==> src/rtl/user_mgr_arbiter.sv <==
// Round-robin arbiter sharing one OBI manager port between NumReq user managers.
// Optional per-requester grant counters are enabled by defining USER_MGR_ARB_STATS_EN.

package user_mgr_obi_pkg;

  typedef struct packed {
    logic [31:0] addr;
    logic        we;
    logic [3:0]  be;
    logic [31:0] wdata;
  } mgr_obi_a_chan_t;

  typedef struct packed {
    logic             req;
    mgr_obi_a_chan_t  a;
  } mgr_obi_req_t;

  typedef struct packed {
    logic [31:0] rdata;
    logic        err;
  } mgr_obi_r_chan_t;

  typedef struct packed {
    logic            gnt;
    logic            rvalid;
    mgr_obi_r_chan_t r;
  } mgr_obi_rsp_t;

endpackage

module user_mgr_arbiter
  import user_mgr_obi_pkg::*;
#(
  parameter int unsigned NumReq      = 2,
  parameter int unsigned NumMaxTrans = 2,
  parameter type         obi_req_t   = mgr_obi_req_t,
  parameter type         obi_rsp_t   = mgr_obi_rsp_t
) (
  input  logic        clk_i,
  input  logic        rst_ni,
  input  obi_req_t    sbr_req_i [NumReq],
  output obi_rsp_t    sbr_rsp_o [NumReq],
  output obi_req_t    mgr_req_o,
  input  obi_rsp_t    mgr_rsp_i,
  output logic        busy_o
`ifdef USER_MGR_ARB_STATS_EN
  ,
  output logic [15:0] grant_cnt_o [NumReq]
`endif
);

  function automatic int unsigned idx_width(input int unsigned n);
    return (n > 1) ? unsigned'($clog2(n)) : 1;
  endfunction

  localparam int unsigned IdxW = idx_width(NumReq);
  localparam int unsigned PtrW = idx_width(NumMaxTrans);
  localparam int unsigned CntW = $clog2(NumMaxTrans + 1);

  typedef logic [IdxW-1:0] idx_t;
  typedef logic [PtrW-1:0] ptr_t;
  typedef logic [CntW-1:0] cnt_t;

  function automatic ptr_t ptr_inc(input ptr_t p);
    return (p == ptr_t'(NumMaxTrans - 1)) ? '0 : p + ptr_t'(1);
  endfunction

  idx_t rr_ptr_q, rr_ptr_d;
  idx_t sel_q, sel_d;
  logic lock_q, lock_d;
  idx_t fifo_q [NumMaxTrans];
  idx_t fifo_d [NumMaxTrans];
  ptr_t wr_ptr_q, wr_ptr_d;
  ptr_t rd_ptr_q, rd_ptr_d;
  cnt_t count_q, count_d;

  idx_t arb_idx;
  idx_t sel;
  idx_t head;
  logic sel_req;
  logic full;
  logic empty;
  logic push;
  logic pop;

  // Scan starting at rr_ptr for the first active request.
  always_comb begin : rr_scan
    logic found;
    idx_t cand;
    arb_idx = rr_ptr_q;
    found   = 1'b0;
    cand    = '0;
    for (int unsigned k = 0; k < NumReq; k++) begin
      cand = idx_t'((32'(rr_ptr_q) + k) % NumReq);
      if (!found && sbr_req_i[cand].req) begin
        found   = 1'b1;
        arb_idx = cand;
      end
    end
  end

  assign sel     = lock_q ? sel_q : arb_idx;
  assign sel_req = sbr_req_i[sel].req;
  assign full    = (count_q == cnt_t'(NumMaxTrans));
  assign empty   = (count_q == '0);
  assign head    = fifo_q[rd_ptr_q];
  assign push    = mgr_req_o.req & mgr_rsp_i.gnt;
  assign pop     = rst_ni & mgr_rsp_i.rvalid & ~empty;
  assign busy_o  = ~empty;

  always_comb begin
    mgr_req_o = '0;
    if (rst_ni && sel_req) begin
      mgr_req_o.a   = sbr_req_i[sel].a;
      mgr_req_o.req = ~full;
    end
  end

  // R payload is broadcast; only the FIFO head sees rvalid.
  always_comb begin
    for (int unsigned i = 0; i < NumReq; i++) begin
      sbr_rsp_o[i]        = '0;
      sbr_rsp_o[i].r      = mgr_rsp_i.r;
      sbr_rsp_o[i].gnt    = push & (sel == idx_t'(i));
      sbr_rsp_o[i].rvalid = pop & (head == idx_t'(i));
    end
  end

  always_comb begin
    sel_d    = sel;
    lock_d   = sel_req & ~push;
    rr_ptr_d = rr_ptr_q;
    if (push) begin
      rr_ptr_d = (sel == idx_t'(NumReq - 1)) ? '0 : sel + idx_t'(1);
    end
  end

  always_comb begin
    fifo_d   = fifo_q;
    wr_ptr_d = wr_ptr_q;
    rd_ptr_d = rd_ptr_q;
    count_d  = count_q;
    if (push) begin
      fifo_d[wr_ptr_q] = sel;
      wr_ptr_d         = ptr_inc(wr_ptr_q);
    end
    if (pop) begin
      rd_ptr_d = ptr_inc(rd_ptr_q);
    end
    unique case ({push, pop})
      2'b10:   count_d = count_q + cnt_t'(1);
      2'b01:   count_d = count_q - cnt_t'(1);
      default: count_d = count_q;
    endcase
  end

  always_ff @(posedge clk_i or negedge rst_ni) begin
    if (!rst_ni) begin
      rr_ptr_q <= '0;
      sel_q    <= '0;
      lock_q   <= 1'b0;
      wr_ptr_q <= '0;
      rd_ptr_q <= '0;
      count_q  <= '0;
      for (int unsigned i = 0; i < NumMaxTrans; i++) begin
        fifo_q[i] <= '0;
      end
    end else begin
      rr_ptr_q <= rr_ptr_d;
      sel_q    <= sel_d;
      lock_q   <= lock_d;
      wr_ptr_q <= wr_ptr_d;
      rd_ptr_q <= rd_ptr_d;
      count_q  <= count_d;
      fifo_q   <= fifo_d;
    end
  end

`ifdef USER_MGR_ARB_STATS_EN
  logic [15:0] grant_cnt_q [NumReq];
  logic [15:0] grant_cnt_d [NumReq];

  // Saturating per-requester handshake counters.
  always_comb begin
    grant_cnt_d = grant_cnt_q;
    for (int unsigned i = 0; i < NumReq; i++) begin
      if (push && (sel == idx_t'(i)) && (grant_cnt_q[i] != 16'hFFFF)) begin
        grant_cnt_d[i] = grant_cnt_q[i] + 16'd1;
      end
    end
  end

  always_ff @(posedge clk_i or negedge rst_ni) begin
    if (!rst_ni) begin
      for (int unsigned i = 0; i < NumReq; i++) begin
        grant_cnt_q[i] <= '0;
      end
    end else begin
      grant_cnt_q <= grant_cnt_d;
    end
  end

  assign grant_cnt_o = grant_cnt_q;
`endif

`ifndef SYNTHESIS
  rvalid_when_empty: assert property (@(posedge clk_i) disable iff (!rst_ni)
      mgr_rsp_i.rvalid |-> !empty)
    else $warning("user_mgr_arbiter: rvalid with no outstanding transaction dropped");

  locked_req_dropped: assert property (@(posedge clk_i) disable iff (!rst_ni)
      lock_q |-> sbr_req_i[sel_q].req)
    else $warning("user_mgr_arbiter: locked requester withdrew its request");
`endif

endmodule
==> config.mk <==
export PLATFORM = ihp-sg13g2
export DESIGN_NAME = user_mgr_arbiter
export DESIGN_NICKNAME = d
export VERILOG_FILES = /design/src/rtl/user_mgr_arbiter.sv
export SDC_FILE = /design/constraint.sdc
export NUM_CORES = 1
export LEC_CHECK = 0
export ABC_CLOCK_PERIOD_IN_PS = 2400
export BUFFER_PORTS_ARGS = -buffer_cell sg13g2_buf_2
export CORE_ASPECT_RATIO = 0.8
export CORE_MARGIN = 20
export CORE_UTILIZATION = 35
export CTS_BUF_LIST = sg13g2_buf_8
export CTS_CLUSTER_SIZE = 7
export DETAILED_ROUTE_END_ITERATION = 7
export PLACE_DENSITY_LB_ADDON = 0.25
export SETUP_SLACK_MARGIN = 0.2
export SLEW_MARGIN = 20
export SYNTH_ARGS = -nofsm -noshare
export SYNTH_HDL_FRONTEND = slang
export SYNTH_SLANG_ARGS = --single-unit
==> constraint.sdc <==
create_clock -name clk_i -period 2.4 [get_ports clk_i]
set_input_delay 0.12 -clock clk_i [delete_from_list [all_inputs] [get_ports clk_i]]
set_output_delay 0.12 -clock clk_i [all_outputs]
set_load 0.005 [all_outputs]
==> results of run 1 <==
==> logic make-up after synthesis <==
logic type | after synthesis
mux | 3
xor+xnor | 2
compound gates | 82
simple gates | 163
buf+inv | 95
flops | 9
==> layout make-up <==
cell class	count	area, sq um	share of cell area (%)
clock buffers	3	70.76	1.451
repair buffers	252	2224	45.61
multi-input cells	250	2087	42.78
clock inverters	1	5.443	0.1116
inverters	6	48.99	1.004
flip-flops and latches	9	440.9	9.040
==> cells in the mapped netlist, drive strengths merged <==
library cell,number
nor2b,3
nor4,1
a21o,3
mux2,3
and2,3
buf,89
a22oi,2
nor2,7
dfrbpq,9
nand3,1
o21ai,2
xnor2,2
and4,1
a21oi,73
inv,6
nor3,1
nand2,146
a221oi,2
==> worst max-delay path: stages (launching register included) <==
cell and delay [ns]:
dfrbpq_1 0.19, a21o_1 0.13, a21oi_2 0.16, buf_1 0.20, buf_1 0.19, buf_1 0.16, buf_1 0.18, nand2_1 0.09
a21oi_1 0.08, buf_2 0.10
==> flip-flops by register name, summed over array words and instances, names as in the netlist <==
name      cells
lock_q        1
fifo_q        2
rr_ptr_q      1
rd_ptr_q      1
wr_ptr_q      1
sel_q         1
count_q       2
==> worst paths after layout <==
check                         startpoint            end  depth (start not counted)
setup / recovery                rr_ptr_q  mgr_req_o[14]                          9
hold / removal                    rst_ni     count_q[0]                          1
setup reg to reg              count_q[0]      fifo_q[1]                          5
hold reg to reg                 rd_ptr_q       rd_ptr_q                          1
max in group asynchronous         rst_ni     count_q[1]                          2
min in group clk_i         mgr_rsp_i[24]  sbr_rsp_o[24]                          0
==> metal layers <==
metal	vias to the layer above	part of all wire, %	track usage [%]
Metal1	1412	-	-
Metal2	1121	52	20.67
Metal3	85	45	14.47
Metal4	0	3.0	0.3900
Metal5	-	0	0
==> through the flow <==
stage	utilization (%)	hold WS [ns]	total power (uW)	cell area (sq um)	setup slack, ns
floorplan	-	0.2170	1005	3409	1.494
global placement	52.52	0.2400	1260	4801	0.8647
detailed placement	52.52	0.2400	1270	4801	0.7714
CTS	53.35	0.2044	1407	4877	0.6833
global route	53.35	0.2131	1524	4877	0.5286
finish	53.35	0.2088	1398	4877	0.6690
==> where the power goes <==
part           total, uW  switching (uW)  internal [uW]
sequential           330            35.0            295
combinational        936             525            410
clock                132            38.9           93.1
==> impl_metrics.env, run 1 <==
export IMPL_drc_errors=0
export IMPL_synth_warning_count=1
export IMPL_die_area_sq_mm=0.01929
export IMPL_final_common_cell="buf_2"
export IMPL_syn_nets=531
export IMPL_cts_tree="built"
export IMPL_grt_usage_pct=8.693
export IMPL_leakage_uw=0.2905
export IMPL_avgRoutedWirePerCell_um=25.77
export IMPL_dp_hpwl_mm=12.16
export IMPL_synthSimpleGateAreaFrac_pct=35.87
export IMPL_antenna_cells=0
export IMPL_drv_fanout=0
export IMPL_postCtsSetupBuffers=0
export IMPL_place_congestion=0.6285
export IMPL_synth_mux_area_share_pct=1.597
export IMPL_synth_largest_area_cell="nand2_1"
export IMPL_cts_buffer_depth=2
export IMPL_grt_overflow=0
export IMPL_finalWirelength_mm=13.42
export IMPL_status="complete, no violations"
export IMPL_synth_cells=354
export IMPL_antenna_found_initial=0
export IMPL_dr_pass1_iters=4
export IMPL_metal3_length_mm=6.077
export IMPL_startpoint_type="register"
export IMPL_die_x_um=150.3
export IMPL_clk_pin_slew_ns=0.02
export IMPL_synth_comb_area_leader="simple AND/OR/NAND/NOR gates"
export IMPL_grt_pass1_wl_mm=18.58
export IMPL_period_share_pct=72.13
export IMPL_io_pins=318
export IMPL_initial_utilization_pct=37.30
export IMPL_final_layout_size_suffix_gt1_share_pct=44.15
export IMPL_synth_area_leaders="nand2_1, a21oi_1, buf_1"
export IMPL_worst_clock_skew_ns=0.0008543
export IMPL_grt_max_degree=9
export IMPL_worst_slew_pin_slew_ns=0.2324
export IMPL_period_needed_ns=1.731
export IMPL_ctsHtreeMaxLevel=1
export IMPL_wl_metal2_mm=6.937
export IMPL_clk_latency_ns=0.12
export IMPL_synth_xor_xnor_area_share_pct=0.8515
export IMPL_relSlewSlack_pct=90.73
export IMPL_cts_buffers=3
export IMPL_place_inst=517
export IMPL_fin_nets=699
export IMPL_rsz0062_at_grt="no"
export IMPL_path_class="register to primary output"
export IMPL_synth_compound_area_share_pct=22.88
export IMPL_grt_pass1_vias=2601
export IMPL_dr_first_iter_drc_count=147
export IMPL_vdd_ir_drop_max_uv=9075
export IMPL_finalNonFillerCells=521
export IMPL_cts_resized=0
export IMPL_synth_seq_cells=9
export IMPL_end_kind="primary output"
export IMPL_root_buffer="buf_8"
export IMPL_max_freq_mhz=577.7
export IMPL_well_tap_count=0
export IMPL_finalSetupViolations=0
export IMPL_power_density_mw_per_mm2=286.6
export IMPL_critPathArrivalTime_ns=1.61
export IMPL_wl_metal4_um=409
export IMPL_final_cell_mix="buf_2, nand2_1, a21oi_1"
export IMPL_finalHoldViolCount=0
export IMPL_synth_cell_types=27
export IMPL_ant_nets=0
export IMPL_via_per_inst=5.025
export IMPL_required_ns=2.28
export IMPL_area_growth_pct=43.05
export IMPL_dr_total_vias=2618
export IMPL_n_fill_cell=599
export IMPL_seq_area_frac_synth_pct=12.93
export IMPL_core_area_sq_mm=0.009141
export IMPL_hold_buffers=0
export IMPL_synth_top_area_share_pct=30.87
export IMPL_cts_sinks=9
export IMPL_maxCapViolations=0
export IMPL_reg2reg_slack_ns=1.38
export IMPL_fin_tns_setup_ns=0
export IMPL_die_h_um=128.3
export IMPL_io_buffers=218
export IMPL_syn_area_sq_mm=0.003409
export IMPL_path_max_fanout=8
export IMPL_num_rows=22
export IMPL_slew_violations=0
export IMPL_syn_avg_cell_area_sq_um=9.631
export IMPL_min_path_type="input pin to async pin"
(Power assumes the default switching activity.)
==> inputs of run 2 (changes only) <==
--- a/config.mk
+++ b/config.mk
@@ -5,11 +5,11 @@
 export SDC_FILE = /design/constraint.sdc
 export NUM_CORES = 1
 export LEC_CHECK = 0
-export ABC_CLOCK_PERIOD_IN_PS = 2400
+export ABC_CLOCK_PERIOD_IN_PS = 1520
 export BUFFER_PORTS_ARGS = -buffer_cell sg13g2_buf_2
 export CORE_ASPECT_RATIO = 0.8
 export CORE_MARGIN = 20
-export CORE_UTILIZATION = 35
+export CORE_UTILIZATION = 30
 export CTS_BUF_LIST = sg13g2_buf_8
 export CTS_CLUSTER_SIZE = 7
 export DETAILED_ROUTE_END_ITERATION = 7
==> constraint.sdc (replaced) <==
create_clock -name clk_i -period 1.52 [get_ports clk_i]
set_input_delay 0.076 -clock clk_i [delete_from_list [all_inputs] [get_ports clk_i]]
set_output_delay 0.076 -clock clk_i [all_outputs]
set_load 0.005 [all_outputs]
==> run 2 against run 1 <==
Total power rose by 73%. Largest power group unchanged. Global-route usage fell by 0.66 points. Largest cell class unchanged. Clock power grew 61%. Worst hold slack got worse by 0.057 ns. Non-clock buffer count grew 16. Design area rose by 5.0%.
==> impl_metrics.env, run 2 (synthesis gave the netlist of run 1 again) <==
export IMPL_max_freq_mhz=835.5
export IMPL_top_layer="Metal4"
export IMPL_grt_usage_pct=8.028
export IMPL_metal3_length_mm=6.335
export IMPL_maxCapViolations=0
export IMPL_well_tap_count=0
export IMPL_fin_tns_setup_ns=0
export IMPL_avgRoutedWirePerCell_um=25.62
export IMPL_finalSetupViolations=0
export IMPL_worst_path_dominant_cell_family="buffers and inverters"
export IMPL_grt_pass1_wl_mm=19.48
export IMPL_wl_metal2_mm=7.221
export IMPL_ant_nets=0
export IMPL_cts_buffer_depth=2
export IMPL_worst_clock_skew_ns=0.0008108
export IMPL_pwr_share_comb_pct=69.8
export IMPL_period_needed_ns=1.197
export IMPL_finalHoldViolCount=0
export IMPL_n_fill_cell=726
export IMPL_final_layout_size_suffix_gt1_share_pct=47.30
export IMPL_worst_slew_pin_slew_ns=0.2192
export IMPL_core_area_sq_mm=0.01076
export IMPL_ctsHtreeMaxLevel=1
export IMPL_reg2reg_slack_ns=0.49
export IMPL_cpMaxStageDelayCell="dfrbpq_1"
export IMPL_end_kind="primary output"
export IMPL_path_cells="inv_1 -> a21oi_1 -> a21oi_2 -> buf_8 -> inv_8 -> buf_2 -> buf_2 -> nand2_1 -> a21oi_1 -> buf_2"
export IMPL_cts_sinks=9
export IMPL_grt_max_degree=9
export IMPL_startpoint_type="register"
export IMPL_dr_first_iter_drc_count=170
export IMPL_relSlewSlack_pct=91.26
export IMPL_power_density_mw_per_mm2=471.8
export IMPL_antenna_found_initial=0
export IMPL_reg_largest_list="count_q (2), fifo_q (2)"
export IMPL_fin_nets=715
export IMPL_clk_latency_ns=0.12
export IMPL_dp_hpwl_mm=12.34
export IMPL_final_common_cell="buf_2"
export IMPL_critPathArrivalTime_ns=1.12
export IMPL_cts_buffers=3
export IMPL_antenna_cells=0
export IMPL_p_int_uw=1434
export IMPL_period_share_pct=78.74
export IMPL_finalNonFillerCells=537
export IMPL_worst_path_buf_inv=6
export IMPL_required_ns=1.44
export IMPL_drc_errors=0
export IMPL_cts_tree="built"
export IMPL_cp_common_cell="buf_2"
export IMPL_num_rows=24
export IMPL_rsz0062_at_grt="yes"
export IMPL_die_x_um=159.2
export IMPL_slowest_delay_ns=0.19
export IMPL_power_frac_seq_pct=21.5
export IMPL_dr_total_vias=2751
export IMPL_path_max_fanout=7
export IMPL_p_sw_share_pct=40.64
export IMPL_place_inst=528
export IMPL_io_pins=318
export IMPL_die_h_um=135.4
export IMPL_drv_fanout=0
export IMPL_p_clk_share_pct=8.8
export IMPL_min_path_type="input pin to primary output"
export IMPL_path_class="register to primary output"
export IMPL_vdd_ir_drop_max_uv=11560
export IMPL_io_buffers=218
export IMPL_slew_violations=0
export IMPL_clk_pin_slew_ns=0.02
export IMPL_status="complete, no violations"
export IMPL_root_buffer="buf_8"
export IMPL_dr_pass1_iters=4
export IMPL_wl_metal4_um=199
export IMPL_timing_hold_ws_ns=0.1520
export IMPL_final_cell_mix="buf_2, nand2_1, a21oi_1"
export IMPL_leakage_uw=0.3794
export IMPL_power_switching_uw=982.1
export IMPL_grt_pass1_vias=2788
export IMPL_grt_overflow=0
export IMPL_total_power_uw=2417
export IMPL_initial_utilization_pct=31.70
export IMPL_place_congestion=0.6325
export IMPL_finalWirelength_mm=13.76
export IMPL_die_area_sq_mm=0.02155
export IMPL_area_growth_pct=50.24
export IMPL_via_per_inst=5.123
## run 2: per-stage QoR
step                cell area (sq um)  worst slack (ns)  utilization (%)
global route                     5122            0.1905            47.62
floorplan                        3409            0.6142                -
detailed placement               4903            0.2552            45.58
global placement                 4903            0.2889            45.58
finish                           5122            0.3231            47.62
CTS                              4995            0.2024            46.44
## run 2: worst paths after layout
check | cells after the start | end | start
min reg2reg | 1 | rd_ptr_q | rd_ptr_q
max | 10 | mgr_req_o[44] | rr_ptr_q
min | 0 | sbr_rsp_o[11] | mgr_rsp_i[11]
max in group asynchronous | 3 | rr_ptr_q | rst_ni
max reg2reg | 9 | rr_ptr_q | rr_ptr_q
min in group asynchronous | 2 | wr_ptr_q | rst_ni
## run 2: final cells by class
class | count | area (sq um) | area share (%)
repair buffers | 268 | 2466 | 48.14
clock buffers | 3 | 70.76 | 1.382
flip-flops and latches | 9 | 440.9 | 8.608
inverters | 6 | 48.99 | 0.9564
multi-input cells | 250 | 2090 | 40.81
clock inverters | 1 | 5.443 | 0.1063
## run 2: power groups by stage
| stage | clock (uW) | combinational (uW) | sequential (uW) |
|---|---|---|---|
| finish | 212 | 1690 | 519 |
| global route | 226 | 1880 | 528 |
| CTS | 217 | 1570 | 519 |
| detailed placement | 0 | 1540 | 523 |
| global placement | 0 | 1520 | 520 |
| floorplan | 0 | 1080 | 507 |
## run 2: what timing repair did
| item | in CTS | in global routing |
|---|---|---|
| hold buffers | 0 | 0 |
| pin swaps | 1 | 1 |
| setup endpoints to repair | 54 | 66 |
| gates resized for setup | 6 | 18 |
| setup buffers | 0 | 5 |
| gates cloned | 0 | 0 |
## run 2: routing by layer
metal	track usage (%)	vias up
Metal1	-	1442
Metal4	0.1538	0
Metal5	0	-
Metal3	13.47	66
Metal2	19.31	1243
